`config.mk`:
```
export PLATFORM = asap7
export DESIGN_NAME = if_fetch_unit_flat
export DESIGN_NICKNAME = d
export VERILOG_FILES = /design/src/rtl/if_fetch_pkg.sv /design/src/rtl/if_fetch_unit_if.sv /design/src/rtl/if_fetch_fifo.sv /design/src/rtl/if_fetch_unit.sv /design/src/flat_wrapper.sv
export SDC_FILE = /design/constraint.sdc
export NUM_CORES = 1
export LEC_CHECK = 0
export ABC_AREA = 1
export BUFFER_PORTS_ARGS = -buffer_cell BUFx2_ASAP7_75t_R
export CORE_MARGIN = 1
export CORE_UTILIZATION = 50
export CORNER = TC
export DETAILED_ROUTE_END_ITERATION = 16
export PLACE_DENSITY = 0.77
export RECOVER_POWER = 50
export SLEW_MARGIN = 40
export SYNTH_ARGS = -nofsm -noshare
export SYNTH_HDL_FRONTEND = slang
export SYNTH_SLANG_ARGS = --single-unit
```
`constraint.sdc`:
```
# times in ps, capacitances in fF
create_clock -name clk -period 380 [get_ports clk]
set_input_delay 38 -clock clk [delete_from_list [all_inputs] [get_ports clk]]
set_output_delay 38 -clock clk [all_outputs]
set_load 5 [all_outputs]
```
`src/rtl/if_fetch_pkg.sv`:
```
// Shared types and constants for the instruction fetch unit.
package if_fetch_pkg;

    // Byte distance between consecutive instruction words
    localparam int unsigned PC_STEP = 4;

    typedef enum logic [1:0] {
        StIdle,   // free to issue a request
        StWait,   // one request outstanding, response will be queued
        StDrop    // one wrong-path request outstanding, response will be discarded
    } fetch_state_t;

    // 32-bit view of one prefetch queue entry
    typedef struct packed {
        logic [31:0] pc;
        logic [31:0] instr;
    } fetch_entry_t;

endpackage

```
`src/rtl/if_fetch_unit_if.sv`:
```
// Instruction memory request/response bus between the fetch unit and memory.
interface if_fetch_unit_if #(
    parameter int unsigned N = 32
) ();

    logic         imem_req;
    logic [N-1:0] imem_addr;
    logic         imem_ready;
    logic         imem_rvalid;
    logic [N-1:0] imem_rdata;

    // Fetch unit side
    modport master (
        output imem_req,
        output imem_addr,
        input  imem_ready,
        input  imem_rvalid,
        input  imem_rdata
    );

    // Memory side
    modport slave (
        input  imem_req,
        input  imem_addr,
        output imem_ready,
        output imem_rvalid,
        output imem_rdata
    );

endinterface

```
`src/rtl/if_fetch_fifo.sv`:
```
// Small synchronous prefetch FIFO; flush has priority over push and pop.
module if_fetch_fifo #(
    parameter int unsigned W     = 64,
    parameter int unsigned DEPTH = 2
) (
    input  logic                         clk,
    input  logic                         rst,
    input  logic                         push,
    input  logic                         pop,
    input  logic                         flush,
    input  logic [W-1:0]                 wdata,
    output logic [W-1:0]                 head,
    output logic [$clog2(DEPTH+1)-1:0]   count
);

    localparam int unsigned AW = $clog2(DEPTH);
    localparam int unsigned CW = $clog2(DEPTH + 1);

    logic [W-1:0]  mem_q [DEPTH];
    logic [AW-1:0] wr_ptr_q;
    logic [AW-1:0] rd_ptr_q;
    logic [CW-1:0] count_q;

    // Storage array, no reset needed since count gates visibility
    always_ff @(posedge clk) begin
        if (push && !flush && !rst) begin
            mem_q[wr_ptr_q] <= wdata;
        end
    end

    // Pointers and occupancy; DEPTH is a power of two so pointers wrap naturally
    always_ff @(posedge clk) begin
        if (rst || flush) begin
            wr_ptr_q <= '0;
            rd_ptr_q <= '0;
            count_q  <= '0;
        end else begin
            if (push) begin
                wr_ptr_q <= wr_ptr_q + 1'b1;
            end
            if (pop) begin
                rd_ptr_q <= rd_ptr_q + 1'b1;
            end
            count_q <= count_q + CW'(push) - CW'(pop);
        end
    end

    assign head  = mem_q[rd_ptr_q];
    assign count = count_q;

endmodule

```
`src/rtl/if_fetch_unit.sv`:
```
// Instruction fetch unit: PC ownership, single-outstanding memory requests,
// prefetch queue feeding the IF/ID register, freeze and branch redirect handling.
// Optional performance counters are built when IF_FETCH_PERF_EN is defined.
module if_fetch_unit
    import if_fetch_pkg::*;
#(
    parameter int unsigned   N        = 32,
    parameter int unsigned   DEPTH    = 2,
    parameter logic [N-1:0]  RESET_PC = '0
) (
    input  logic             clk,
    input  logic             rst,
    input  logic             freeze,
    input  logic             branch_taken,
    input  logic [N-1:0]     branch_addr,
    if_fetch_unit_if.master  imem,
    output logic             valid_out,
    output logic [N-1:0]     pc_out,
    output logic [N-1:0]     instruction
`ifdef IF_FETCH_PERF_EN
    ,
    output logic [31:0]      perf_fetches,
    output logic [31:0]      perf_stall_cycles,
    output logic [31:0]      perf_redirects
`endif
);

    localparam int unsigned CW = $clog2(DEPTH + 1);

    fetch_state_t  state_q;
    logic [N-1:0]  fetch_pc_q;
    logic [N-1:0]  req_pc_q;

    logic          credit;
    logic          accept;
    logic          push;
    logic          pop;
    logic [CW-1:0] count;
    logic [2*N-1:0] head;

    // Issue only when idle, not redirecting and the queue can absorb the response
    always_comb begin
        credit         = count < CW'(DEPTH);
        imem.imem_req  = !rst && (state_q == StIdle) && !branch_taken && credit;
        imem.imem_addr = fetch_pc_q;
        accept         = imem.imem_req && imem.imem_ready;
        push           = (state_q == StWait) && imem.imem_rvalid && !branch_taken;
        pop            = valid_out && !freeze;
    end

    // Request FSM and PC tracking; a redirect overrides everything but reset
    always_ff @(posedge clk) begin
        if (rst) begin
            state_q    <= StIdle;
            fetch_pc_q <= RESET_PC;
            req_pc_q   <= '0;
        end else if (branch_taken) begin
            fetch_pc_q <= branch_addr;
            // A response landing this cycle closes the outstanding request
            state_q    <= (state_q != StIdle && !imem.imem_rvalid) ? StDrop : StIdle;
        end else begin
            unique case (state_q)
                StIdle: begin
                    if (accept) begin
                        state_q    <= StWait;
                        req_pc_q   <= fetch_pc_q;
                        fetch_pc_q <= fetch_pc_q + N'(PC_STEP);
                    end
                end
                StWait, StDrop: begin
                    if (imem.imem_rvalid) begin
                        state_q <= StIdle;
                    end
                end
                default: state_q <= StIdle;
            endcase
        end
    end

    if_fetch_fifo #(
        .W     (2 * N),
        .DEPTH (DEPTH)
    ) u_fifo (
        .clk   (clk),
        .rst   (rst),
        .push  (push),
        .pop   (pop),
        .flush (branch_taken),
        .wdata ({req_pc_q + N'(PC_STEP), imem.imem_rdata}),
        .head  (head),
        .count (count)
    );

    // Head of queue drives the IF/ID register; zeros form a NOP bubble when empty
    always_comb begin
        valid_out   = count != '0;
        pc_out      = valid_out ? head[2*N-1:N] : '0;
        instruction = valid_out ? head[N-1:0]   : '0;
    end

`ifdef IF_FETCH_PERF_EN
    logic [31:0] fetches_q;
    logic [31:0] stalls_q;
    logic [31:0] redirects_q;

    // Saturating event counters
    always_ff @(posedge clk) begin
        if (rst) begin
            fetches_q   <= '0;
            stalls_q    <= '0;
            redirects_q <= '0;
        end else begin
            if (accept && fetches_q != '1) begin
                fetches_q <= fetches_q + 1'b1;
            end
            if (freeze && valid_out && stalls_q != '1) begin
                stalls_q <= stalls_q + 1'b1;
            end
            if (branch_taken && redirects_q != '1) begin
                redirects_q <= redirects_q + 1'b1;
            end
        end
    end

    assign perf_fetches      = fetches_q;
    assign perf_stall_cycles = stalls_q;
    assign perf_redirects    = redirects_q;
`endif

endmodule

```
`src/flat_wrapper.sv`:
```
// flat-port wrapper written by rule: the top's interface ports become plain ports
module if_fetch_unit_flat import if_fetch_pkg::*;
#(
    parameter int unsigned   N        = 32,
    parameter int unsigned   DEPTH    = 2,
    parameter logic [N-1:0]  RESET_PC = '0
)
  (clk, rst, freeze, branch_taken, branch_addr, valid_out, pc_out, instruction, imem_imem_req, imem_imem_addr, imem_imem_ready, imem_imem_rvalid, imem_imem_rdata);
  if_fetch_unit_if #(.N(N)) imem_i ();
  input  logic clk;
  input  logic rst;
  input  logic freeze;
  input  logic branch_taken;
  input  logic [N-1:0] branch_addr;
  output logic valid_out;
  output logic [N-1:0] pc_out;
  output logic [N-1:0] instruction;
  output wire logic [$bits(imem_i.imem_req)-1:0] imem_imem_req;
  output wire logic [$bits(imem_i.imem_addr)-1:0] imem_imem_addr;
  input wire logic [$bits(imem_i.imem_ready)-1:0] imem_imem_ready;
  input wire logic [$bits(imem_i.imem_rvalid)-1:0] imem_imem_rvalid;
  input wire logic [$bits(imem_i.imem_rdata)-1:0] imem_imem_rdata;
  assign imem_imem_req = imem_i.imem_req;
  assign imem_imem_addr = imem_i.imem_addr;
  assign imem_i.imem_ready = imem_imem_ready;
  assign imem_i.imem_rvalid = imem_imem_rvalid;
  assign imem_i.imem_rdata = imem_imem_rdata;
  if_fetch_unit #(.N(N), .DEPTH(DEPTH), .RESET_PC(RESET_PC)) u_core (.clk(clk), .rst(rst), .freeze(freeze), .branch_taken(branch_taken), .branch_addr(branch_addr), .imem(imem_i), .valid_out(valid_out), .pc_out(pc_out), .instruction(instruction));
endmodule
```
======== Word-level counts from Yosys, hierarchy flattened ========
Memories as Yosys holds them, arrays and structs flattened. A register that Yosys moved wholly into a read port is not among the register bits.
Index checks and enable logic that the tools add are counted.
operators by class
  add/subtract/negate cells ............... 6
  $lt $le $gt $ge ......................... 1
  eq/ne operators ......................... 4
  muxes and demuxes ....................... 14
  bitwise gates (word level) .............. 1
  reduce and logical (&&, ||, !) cells .... 24
operators with widths
  operator                                               count
  2-to-1 mux 32 bit                                      5
  adder 32 x 3 -> 32 bit, second input constant          2
  logical AND 1 bit                                      10
  2-to-1 mux 2 bit                                       4
  nonzero test 2 bit                                     4
  zero test 1 bit                                        4
  2-to-1 mux 1 bit                                       4
  one-hot mux 2 bit (2 select lines)                     1
  AND reduction 2 bit                                    2
  inequality test 3 x 2 -> 1 bit, second input constant  1
  inequality test 3 bit, second input constant           1
  AND reduction 3 bit                                    1
  adder 1 bit, second input constant                     2
  adder 2 x 1 -> 2 bit                                   1
  == test 2 x 1 -> 1 bit, second input constant          1
  == test 2 bit, second input constant                   1
  zero test 2 bit                                        1
  less-than comparator 2 bit, second input constant      1
  OR reduction 2 bit                                     1
  subtractor 2 x 1 -> 2 bit                              1
  logical OR 1 bit                                       1
  inverter 1 bit                                         1
storage, ports and cells
  bits in registers ....................... 70
  RAM bits ................................ 128
  bits of input ports ..................... 70
  output and inout port bits .............. 98
  logic and storage cells ................. 57
  memories ................................ 1
memories
  memory               depth  width  read ports  clocked after Yosys merged registers in  wr ports  RTL line             text
  u_core.u_fifo.mem_q  2      64     1           1                                        1         if_fetch_fifo.sv:19  logic [W-1:0] mem_q [DEPTH];

======== Longest topological paths before layout ========
Gate-level depths: netlist of the first run.
  word-level depth ........................ 8
  gate-level depth with buffers ........... 9
  mapped depth without buffers ............ 9

======== Hierarchy ========
From an unflattened synthesis of the first run, not the netlist that was laid out.
unflattened totals
  cell total of the unflattened synthesis .. 1322
  area, all modules ....................... 163.442 um^2
by module, submodules not included
  module         times used  cells each  area each (um^2)  sequential area each (um^2)
  if_fetch_fifo  1           654         87.436            38.783
  if_fetch_unit  1           668         76.006            19.246

======== Least setup slack after synthesis of the first run ========
OpenSTA, ideal clock, no wires.
  path kind ............................... register to register
  start point ............................. register u_core.fetch_pc_q[3] (netlist: u_core.imem.imem_addr[3])
  end point ............................... register u_core.fetch_pc_q[13] (netlist: u_core.imem.imem_addr[13])
  library setup time ...................... 21.5 ps
  data arrival time ....................... 253.0 ps
  data required time ...................... 358.5 ps
  setup slack ............................. 105.5 ps
  cell stages (with the launch flop) ...... 10
  buffers on the path ..................... 1
  period minus slack after synthesis ...... 274.5 ps
  cell sequence ........................... DFFHQNx1 > NOR2x2 > NAND2x1 > NOR2x1 > BUFx6f > NAND2x2 > NOR2x1 > XOR2x2 > NAND2x1 > AOI21x1
on the way
  longest elaborated chain between the ends .. 4
RTL lines
  what                      RTL line             text
  start: declaration        if_fetch_unit.sv:31  logic [N-1:0] fetch_pc_q;
  start signal: assignment  if_fetch_unit.sv:58  fetch_pc_q <= branch_addr;
  start signal: assignment  if_fetch_unit.sv:67  fetch_pc_q <= fetch_pc_q + N'(PC_STEP);
  adder 32 x 3 -> 32 bit    if_fetch_unit.sv:67
  2-to-1 mux 32 bit         if_fetch_unit.sv:64  if (accept) begin
  2-to-1 mux 32 bit         if_fetch_unit.sv:62  unique case (state_q)
  2-to-1 mux 32 bit         if_fetch_unit.sv:57  end else if (branch_taken) begin
No other way between the ends. The select of a mux whose other input is x is not followed.
A chain may end at the register's enable or synchronous reset.

==> results of run 1 <==
## flip-flops by register name (all words and copies together), names as in the netlist, named ones only
register / flops
u_core.u_fifo.rd_ptr_q: 1
u_core.u_fifo.mem_q: 128
u_core.imem.imem_addr: 32
u_core.u_fifo.wr_ptr_q: 1
u_core.u_fifo.count: 2
u_core.state_q: 2
u_core.req_pc_q: 32
## report_power, final
part | internal, mW | switching (mW) | total (mW) | leakage (nW)
logic | 0.158 | 0.134 | 0.292 | 110
clock network | 0.278 | 0.237 | 0.515 | 8.31
registers | 0.737 | 0.0588 | 0.796 | 44.6
total | 1.17 | 0.430 | 1.60 | 163
## cell families after synthesis
family	count (synthesis)
AO/OA/AOI/OAI	365
XOR/XNOR	20
buffers and inverters	230
flip-flops	199
AND/OR/NAND/NOR	416
## final cells by class
cell class	instances	area [sq um]	share of cell area, %
Sequential cell	199	58.06	32.29
Multi-Input combinational cell	801	81.33	45.23
Clock inverter	8	1.268	0.7054
Timing Repair Buffer	320	23.72	13.19
Tap cell	128	3.732	2.076
Inverter	155	6.838	3.803
Clock buffer	24	4.870	2.708
## worst paths after layout
path | slack, ps | startpoint | to | cells past startpoint
hold reg to reg | 52 | u_core.u_fifo.mem_q[1][53] | u_core.u_fifo.mem_q[1][53] | 1
setup / recovery | 0.4 | flop | pc_out[29] | 3
hold / removal | 4 | freeze | flop | 4
setup reg to reg | 18 | u_core.state_q[1] | u_core.u_fifo.mem_q[0][19] | 8
## layout by cell type, fill, tap and decap left out, drive strengths merged
cell / n
DFFHQN: 199
AO21: 117
AOI22: 8
OR4: 1
OA211: 76
AND4: 4
NOR2: 130
OR2: 2
XOR2: 20
NAND2: 146
BUF: 344
AOI21: 67
AO22: 5
NOR3: 9
OA21: 59
NAND3: 21
INV: 161
OR3: 5
CKINVDC: 2
AND3: 58
OAI21: 31
AND2: 40
AO32: 2
## routing by layer
layer | vias to the layer above | part of all wire (%) | GRT usage (%)
M7 | - | 0 | 0
M3 | 617 | 47 | 18.72
M6 | 0 | 0 | 0
M1 | 4557 | - | -
M2 | 5995 | 41 | 24.00
M5 | 0 | 3.1 | 2.654
M4 | 115 | 9.3 | 2.449
## worst register-to-register path: stages, from the launching register on
cell and delay [ps]:
DFFHQNx1 55, INVx1 15, NOR2x1 16, NAND2x1 21, NOR2x1 42, AND2x2 57
BUFx5 75, NOR2x1 47, AO21x1 28
## stage by stage
stage                     util, %  total power, mW  hold slack, ps  cell area (sq um)  instances
final                       59.85            1.602           3.606              179.8       1635
after global routing        59.85            1.641          0.2608              179.8       1635
after CTS                   59.38            1.603         0.01052              178.4       1611
after detailed placement    54.64            1.085           52.67              164.2       1468
after global placement      54.64            1.081           51.70              164.2       1468
after floorplan                 -            1.040           44.63              152.2       1230
## what timing repair did
action	CTS	global route
setup buffers	0	1
setup endpoints to repair	0	22
hold buffers	111	23
endpoints found under the hold margin	93	23
==> impl_metrics.py, run 1 <==
metrics = {
    "run_status": {
        "run_status": "finished clean",
    },
    "placed_design": {
        "dp_worst_setup_slack_ps": 46.24,
        "gp_congestion": 0.5484,
        "io_buffers": 167,
        "dp_hpwl_microns": 2141,
    },
    "finish": {
        "syn_to_final_growth_pct": 18.13,
        "fill_cells": 1528,
        "layout-drive-gt1-share_pct": 37.43,
        "antennaDiodeCount": 0,
        "nNetsFinal": 1564,
    },
    "routing": {
        "drc": 0,
        "vias_per_cell": 6.902,
        "routedWlPerCell_microns": 1.898,
        "drt-m2-wl_microns": 1271,
        "m4_wirelength_microns": 289,
        "vias": 11280,
        "dr_wl_m3_microns": 1447,
        "ant_nets": 0,
        "firstDrtPassIters": 4,
        "drt_iter0_drc": 274,
        "wirelength_microns": 3103,
    },
    "run": {
        "maxCapViolCount": 0,
    },
    "yosys": {
        "synthMostInstantiatedCell": "DFFHQNx1",
        "synth_top_cell_by_area": "DFFHQNx1",
        "synth_comb_area_leader": "simple AND/OR/NAND/NOR gates",
        "yosysUniqueCellTypes": 32,
        "yosys-top-cells-area": "DFFHQNx1, NAND2x1, NOR2x1",
        "synth_top_flop_cell": "DFFHQNx1",
        "synth_warnings": 1,
        "synthArstFlopShare_pct": 0,
        "synth_nets": 1300,
        "synth_simple_gate_area_share_pct": 26.07,
        "synth_top_area_share_pct": 38.12,
        "synth_compound_area_share_pct": 25.36,
        "avgSynthCellArea_sq_um": 0.1238,
        "synth_commonest_cells": "DFFHQNx1, INVx1, NAND2x1",
        "synth-xor-area-share_pct": 2.107,
        "ys_ff_latch": 199,
        "synthesis.area_sq_um": 152.2,
        "ys_seq_area_share_pct": 38.12,
        "syn_inst": 1230,
        "synth_adder_area_share_pct": 0,
    },
    "timing": {
        "tns_ps": 0,
        "setup-violations-final": 0,
        "max_freq_mhz": 2634,
        "finalCritPeriodShare_pct": 99.89,
        "worstMarginPinSlew_ps": 209.0,
        "slew_violations": 0,
        "worst_slack_ps": 0.4120,
        "slew_headroom_pct": 34.70,
        "hold_viol": 0,
        "clock_skew_ps": 7.247,
        "rsz0062_at_grt": "no",
        "period_minus_slack_ps": 379.6,
    },
    "clocking": {
        "cts_buffers": 17,
        "ctsResizeCount": 0,
        "clock_path_buffers": 2,
        "clk_pin_slew_ps": 19,
        "clock_latency_ps": 88,
        "cts_tree": "built",
        "ctsHtreeMaxLevel": 4,
        "root_buffer": "BUFx4",
        "cts.sinks": 199,
    },
    "floorplanning": {
        "io_pins": 168,
        "die_area_sq_um": 378.2,
        "die_y_microns": 19.45,
        "fp.dieW_microns": 19.45,
        "rows": 64,
        "start_util_pct": 50.66,
        "core-area_sq_um": 300.5,
    },
    "worst_setup_path": {
        "worst_ep_arrival_time_ps": 342,
        "crit_buf_inv": 2,
        "cp_top_family": "flip-flops",
        "start_kind": "flop",
        "endpoint_kind": "primary output",
        "cpMaxStageDelayCell": "DFFHQNx3",
        "cp_cell_sequence": "BUFx6f > OA211x2 > BUFx2",
        "critPathMaxStageDelay_ps": 72,
        "crit_required_ps": 342,
        "critPathMaxFanout": 84,
        "crit_type": "flop to primary output",
    },
    "global_routing": {
        "grt_first_pass_wirelength_microns": 4925,
        "grt_pass1_vias": 10380,
        "grt_overflow_total": 0,
        "grt_max_degree": 85,
        "grt_use_total_pct": 9.798,
    },
    "pwr": {
        "p_leak_nw": 163.3,
        "vdd_drop_max_uv": 3649,
        "p_per_area_nw_per_um2": 8911,
    },
    "min_path": {
        "holdCritPathClass": "input pin to flop",
    },
}
No activity file was read; power rests on OpenSTA's default activity.
==> run 2: changes to the inputs <==
Settings changed: PLACE_DENSITY 0.77 to 0.76, SYNTH_HIERARCHICAL from default to 1, SYNTH_MINIMUM_KEEP_SIZE from default to 0.
==> run 2 against run 1 <==
Against the previous run: worst setup slack better by 13 ps; critical path depth up 4; clock skew is 0.073 ps higher; synthesized area increased by 7.4%; sequential power decreased by 14%; worst hold slack improved by 0.51 ps; final area up 6.1%; highest routed layer unchanged.
==> impl_metrics.py, run 2 <==
metrics = {
    "routing": {
        "vias_per_cell": 6.522,
        "firstDrtPassIters": 4,
        "routedWlPerCell_microns": 1.762,
        "ant_nets": 0,
        "drc": 0,
        "wirelength_microns": 3049,
        "vias": 11280,
        "m4_wirelength_microns": 217,
        "drt_iter0_drc": 190,
        "dr_wl_m3_microns": 1435,
        "drt-m2-wl_microns": 1320,
    },
    "yosys": {
        "synth_nets": 1392,
        "synthMostInstantiatedCell": "DFFHQNx1",
        "avgSynthCellArea_sq_um": 0.1236,
        "yosys-top-cells-area": "DFFHQNx1, OA21x2, NOR2x1",
        "synth_top_cell_by_area": "DFFHQNx1",
        "ys_ff_latch": 199,
        "ys_seq_area_share_pct": 35.50,
        "synth_warnings": 34,
        "syn_inst": 1322,
        "synthesis.area_sq_um": 163.4,
        "synth_commonest_cells": "DFFHQNx1, INVx1, OA21x2",
        "synthArstFlopShare_pct": 0,
        "synth_top_flop_cell": "DFFHQNx1",
        "synth_top_area_share_pct": 35.50,
        "yosysUniqueCellTypes": 35,
    },
    "clocking": {
        "ctsHtreeMaxLevel": 4,
        "cts_tree": "built",
        "clock_latency_ps": 87,
        "clock_path_buffers": 2,
        "cts.sinks": 199,
        "cts_buffers": 17,
        "clk_pin_slew_ps": 20,
        "root_buffer": "BUFx4",
    },
    "timing": {
        "max_freq_mhz": 2729,
        "worstMarginPinSlew_ps": 208.4,
        "hold_viol": 0,
        "rsz0062_at_grt": "no",
        "finalCritPeriodShare_pct": 96.42,
        "tns_ps": 0,
        "slew_violations": 0,
        "slew_headroom_pct": 34.88,
        "whs_ps": 4.115,
        "period_minus_slack_ps": 366.4,
        "setup-violations-final": 0,
        "worst_slack_ps": 13.59,
        "clock_skew_ps": 7.321,
    },
    "worst_setup_path": {
        "cp_top_family": "simple AND/OR/NAND/NOR gates",
        "cpMostUsedCell": "NAND2x1",
        "cp.depth": 7,
        "cp_cell_sequence": "INVx1 > AND4x1 > AND2x4 > NAND2x1 > BUFx10 > NAND2x1 > OA21x2",
        "crit_type": "flop to flop",
        "critPathMaxStageDelay_ps": 72,
        "crit_buf_inv": 2,
        "cpMaxStageDelayCell": "DFFHQNx1",
        "critPathMaxFanout": 77,
        "r2r_cells": 7,
        "worst_ep_arrival_time_ps": 437,
        "start_kind": "flop",
        "endpoint_kind": "flop",
        "crit_required_ps": 451,
    },
    "global_routing": {
        "grt_pass1_vias": 10590,
        "grt_first_pass_wirelength_microns": 4940,
        "grt_overflow_total": 0,
        "grt_max_degree": 78,
        "grt_use_total_pct": 9.178,
    },
    "floorplanning": {
        "fp.dieW_microns": 20.08,
        "start_util_pct": 50.85,
        "die_area_sq_um": 403.2,
        "rows": 66,
        "io_pins": 168,
        "die_y_microns": 20.08,
        "core-area_sq_um": 321.4,
    },
    "finish": {
        "antennaDiodeCount": 0,
        "design_area_sq_um": 190.8,
        "fin_cells": 1730,
        "final_common_cell": "BUFx2",
        "fill_cells": 1624,
        "final_cell_mix": "BUFx2, DFFHQNx1, INVx1, OA21x2, NOR2x1",
        "regMostFlops": "u_core/u_fifo/mem_q",
        "final_core_util_pct": 59.36,
        "largest_reg_flops": 128,
        "nNetsFinal": 1655,
        "layout-drive-gt1-share_pct": 46.06,
        "syn_to_final_growth_pct": 16.73,
    },
    "placed_design": {
        "dp_worst_setup_slack_ps": 32.99,
        "postPlaceCellArea_sq_um": 173.9,
        "dp.cells": 1557,
        "gp_congestion": 0.5428,
        "io_buffers": 167,
        "dp_hpwl_microns": 2154,
    },
    "pwr": {
        "p_leak_nw": 195.1,
        "vdd_drop_max_uv": 3425,
        "p_per_area_nw_per_um2": 7650,
        "totalPowerFinal_mw": 1.459,
    },
    "run": {
        "maxCapViolCount": 0,
    },
    "min_path": {
        "min_delay_path_depth": 4,
        "holdCritPathClass": "input pin to flop",
    },
    "run_status": {
        "run_status": "finished clean",
    },
}
[run 2: worst paths after layout]
| kind | from | end | slack, ps |
|---|---|---|---|
| worst max register to register | u_core/state_q[0] | u_core/u_fifo/mem_q[0][60] | 14 |
| worst max-delay path | u_core/state_q[0] | u_core/u_fifo/mem_q[0][60] | 14 |
| worst min register to register | u_core/imem.imem_addr[5] | u_core/imem.imem_addr[5] | 64 |
| worst min-delay path | imem_imem_rdata[8] | u_core/u_fifo/mem_q[0][8] | 4 |
[run 2: timing repair]
action	in CTS	in global routing
setup endpoints to repair	0	50
endpoints found under the hold margin	96	16
gates resized for setup	0	0
hold buffers	117	15
setup buffers	0	9
[run 2: cells by family after synthesis]
| logic type | synth area share [%] |
|---|---|
| xor gates and xnor gates | 3.042 |
| buffers and inverters | 9.037 |
| AOI/OAI and AO/OA | 21.29 |
| and+or+nand+nor | 31.12 |
| DFF | 35.50 |
[run 2: report_power, final]
group          leakage [nW]  switching, mW  total (mW)  internal (mW)
Clock                  10.1          0.238       0.584          0.347
Sequential             43.7         0.0230       0.684          0.661
Combinational           141         0.0946       0.191         0.0964
Total                   195          0.355        1.46           1.10
[run 2: routing by layer]
layer | track usage (%) | part of all wire (%) | vias up
M1 | - | - | 4760
M2 | 22.34 | 43 | 5953
M3 | 17.88 | 47 | 484
M4 | 2.520 | 7.1 | 86
M5 | 1.977 | 2.5 | 0
M6 | 0 | 0 | 0
M7 | 0 | 0 | -
[run 2: area by class of cell]
cell class | instances | area, sq um | area share (%)
flip-flops and latches | 199 | 58.06 | 30.43
multi-input cells | 887 | 90.41 | 47.39
inverters | 152 | 6.780 | 3.554
well taps | 132 | 3.849 | 2.018
repair buffers | 328 | 24.77 | 12.98
clock buffers | 26 | 6.022 | 3.156
clock inverters | 6 | 0.8894 | 0.4662
[run 2: tightest hold or removal path, delay by kind of cell]
family | cells | cell delay [ps]
buffers and inverters | 2 | 34
AOI/OAI and AO/OA | 1 | 17
and+or+nand+nor | 1 | 15
==> run 3: changes to the inputs <==
Settings changed: CELL_PAD_IN_SITES_DETAIL_PLACEMENT from default to 0, CELL_PAD_IN_SITES_GLOBAL_PLACEMENT from default to 1, CORE_UTILIZATION 50 to 42, PLACE_DENSITY 0.76 to 0.83.
Clock period 380 ps to 300 ps, I/O delays scaled along.
==> run 3 against run 2 <==
Against the previous run: the run now ends with setup timing unresolved; sequential power grew 26%; worst setup slack got worse by 43 ps; total power is 21% higher; combinational power rose by 35%; global-route usage down 0.19 points; cell count up 4.3%; critical path depth down 1.
==> impl_metrics.py, run 3 (same netlist as run 2, synthesis figures left out) <==
metrics = {
    "routing": {
        "wirelength_microns": 3467,
        "vias_per_cell": 6.523,
        "dr_wl_m3_microns": 1702,
        "drt-m2-wl_microns": 1456,
        "drc": 0,
        "ant_nets": 0,
        "drt_iter0_drc": 203,
        "routedWlPerCell_microns": 1.922,
        "firstDrtPassIters": 4,
        "m4_wirelength_microns": 240,
        "vias": 11770,
    },
    "clocking": {
        "ctsHtreeMaxLevel": 4,
        "cts_buffers": 17,
        "cts.sinks": 199,
        "cts_tree": "built",
        "clk_pin_slew_ps": 22,
        "clock_path_buffers": 2,
        "root_buffer": "BUFx4",
        "clock_latency_ps": 87,
    },
    "finish": {
        "final_core_util_pct": 52.59,
        "regMostFlops": "u_core/u_fifo/mem_q",
        "nNetsFinal": 1717,
        "largest_reg_flops": 128,
        "final_common_cell": "BUFx2",
        "fin_cells": 1804,
        "layout-drive-gt1-share_pct": 48.43,
        "final_cell_mix": "BUFx2, DFFHQNx1, INVx1, OA21x2, NOR2x1",
        "antennaDiodeCount": 0,
        "syn_to_final_growth_pct": 22.94,
    },
    "timing": {
        "tns_ps": -1861,
        "period_minus_slack_ps": 329.0,
        "slew_headroom_pct": 61.89,
        "worst_slack_ps": -29.00,
        "worstMarginPinSlew_ps": 122.0,
        "setup-violations-final": 107,
        "hold_viol": 0,
        "rsz0062_at_grt": "yes",
        "max_freq_mhz": 3040,
        "clock_skew_ps": 5.581,
        "finalCritPeriodShare_pct": 109.7,
        "slew_violations": 0,
    },
    "global_routing": {
        "grt_pass1_vias": 11340,
        "grt_use_total_pct": 8.993,
        "grt_overflow_total": 0,
        "grt_max_degree": 65,
        "grt_first_pass_wirelength_microns": 5565,
    },
    "placed_design": {
        "io_buffers": 167,
        "gp_congestion": 0.5348,
        "dp.cells": 1589,
        "dp_hpwl_microns": 2413,
    },
    "pwr": {
        "p_int_mw": 1.300,
        "comb_power_share_pct": 14.6,
        "clkPwrFrac_pct": 36.2,
        "p_sw_share_pct": 26.15,
        "vdd_drop_max_uv": 5106,
        "p_sw_mw": 0.4602,
        "p_per_area_nw_per_um2": 8759,
        "seqPwrFrac_pct": 49.1,
        "p_leak_nw": 221.0,
        "totalPowerFinal_mw": 1.760,
    },
    "worst_setup_path": {
        "start_kind": "flop",
        "worst_ep_arrival_time_ps": 299,
        "crit_required_ps": 270,
        "endpoint_kind": "primary output",
        "critPathMaxFanout": 9,
        "crit_type": "flop to primary output",
    },
    "floorplanning": {
        "die_y_microns": 21.73,
        "die_area_sq_um": 472.0,
        "core-area_sq_um": 382.1,
        "start_util_pct": 42.77,
        "rows": 72,
        "fp.dieW_microns": 21.73,
        "io_pins": 168,
    },
    "min_path": {
        "holdCritPathClass": "input pin to flop",
    },
    "run": {
        "maxCapViolCount": 0,
    },
    "run_status": {
        "run_status": "finished, violations left",
        "failed_checks": "setup timing",
    },
}
## run 3: repair_timing
action	CTS	global route
setup buffers	3	0
pin swaps	0	0
gates resized for setup	184	7
gates cloned	7	0
hold buffers	173	0
endpoints found under the hold margin	100	0
endpoints found under the setup margin	66	114
## run 3: stage by stage
step           area [sq um]  hold WS (ps)  setup slack [ps]
2_1_floorplan         163.4         36.93             7.572
3_3_place_gp          176.5         56.81             15.99
3_5_place_dp          176.5         56.93             11.97
4_1_cts               201.4         1.942            -29.71
5_1_grt               200.9         1.820            -42.27
6_report              200.9         4.328            -29.00
## run 3: per-layer routing
metal | up-vias | global-route usage [%] | share of wire (%)
M1 | 4885 | - | -
M2 | 6322 | 20.45 | 42
M3 | 478 | 18.75 | 49
M4 | 83 | 2.453 | 6.9
M5 | 0 | 1.862 | 2.0
M6 | 0 | 0 | 0
M7 | - | 0 | 0
## run 3: final timing paths
| path | start | to | slack, ps | cells past startpoint |
|---|---|---|---|---|
| min reg2reg | u_core/imem.imem_addr[5] | u_core/imem.imem_addr[5] | 63 | 1 |
| max reg2reg | u_core/state_q[0] | u_core/u_fifo/mem_q[0][24] | -13 | 6 |
| min | freeze | flop | 4 | 4 |
| max | flop | pc_out[24] | -29 | 6 |
## run 3: worst max-delay path, stage by stage, from the launching register on
cell	delay (ps)
DFFHQNx3	75
BUFx6f	28
BUFx16f	24
NAND2x1	13
OA21x2	24
AND2x2	21
BUFx6f	19
## run 3: area by class of cell
cell class                      instances  area [sq um]
Clock buffer                           22         4.505
Clock inverter                         10         1.589
Fill cell                            1976         181.2
Inverter                              152         6.751
Multi-Input combinational cell        887         90.59
Sequential cell                       199         58.06
Tap cell                              144         4.199
Timing Repair Buffer                  390         35.25
## run 3: power by group through the flow
stage	clock [mW]	sequential, mW	combinational, mW
final	0.638	0.865	0.258
after global routing	0.666	0.866	0.271
after CTS	0.645	0.866	0.261
after detailed placement	0	0.894	0.223
after global placement	0	0.894	0.221
after floorplan	0	0.890	0.177
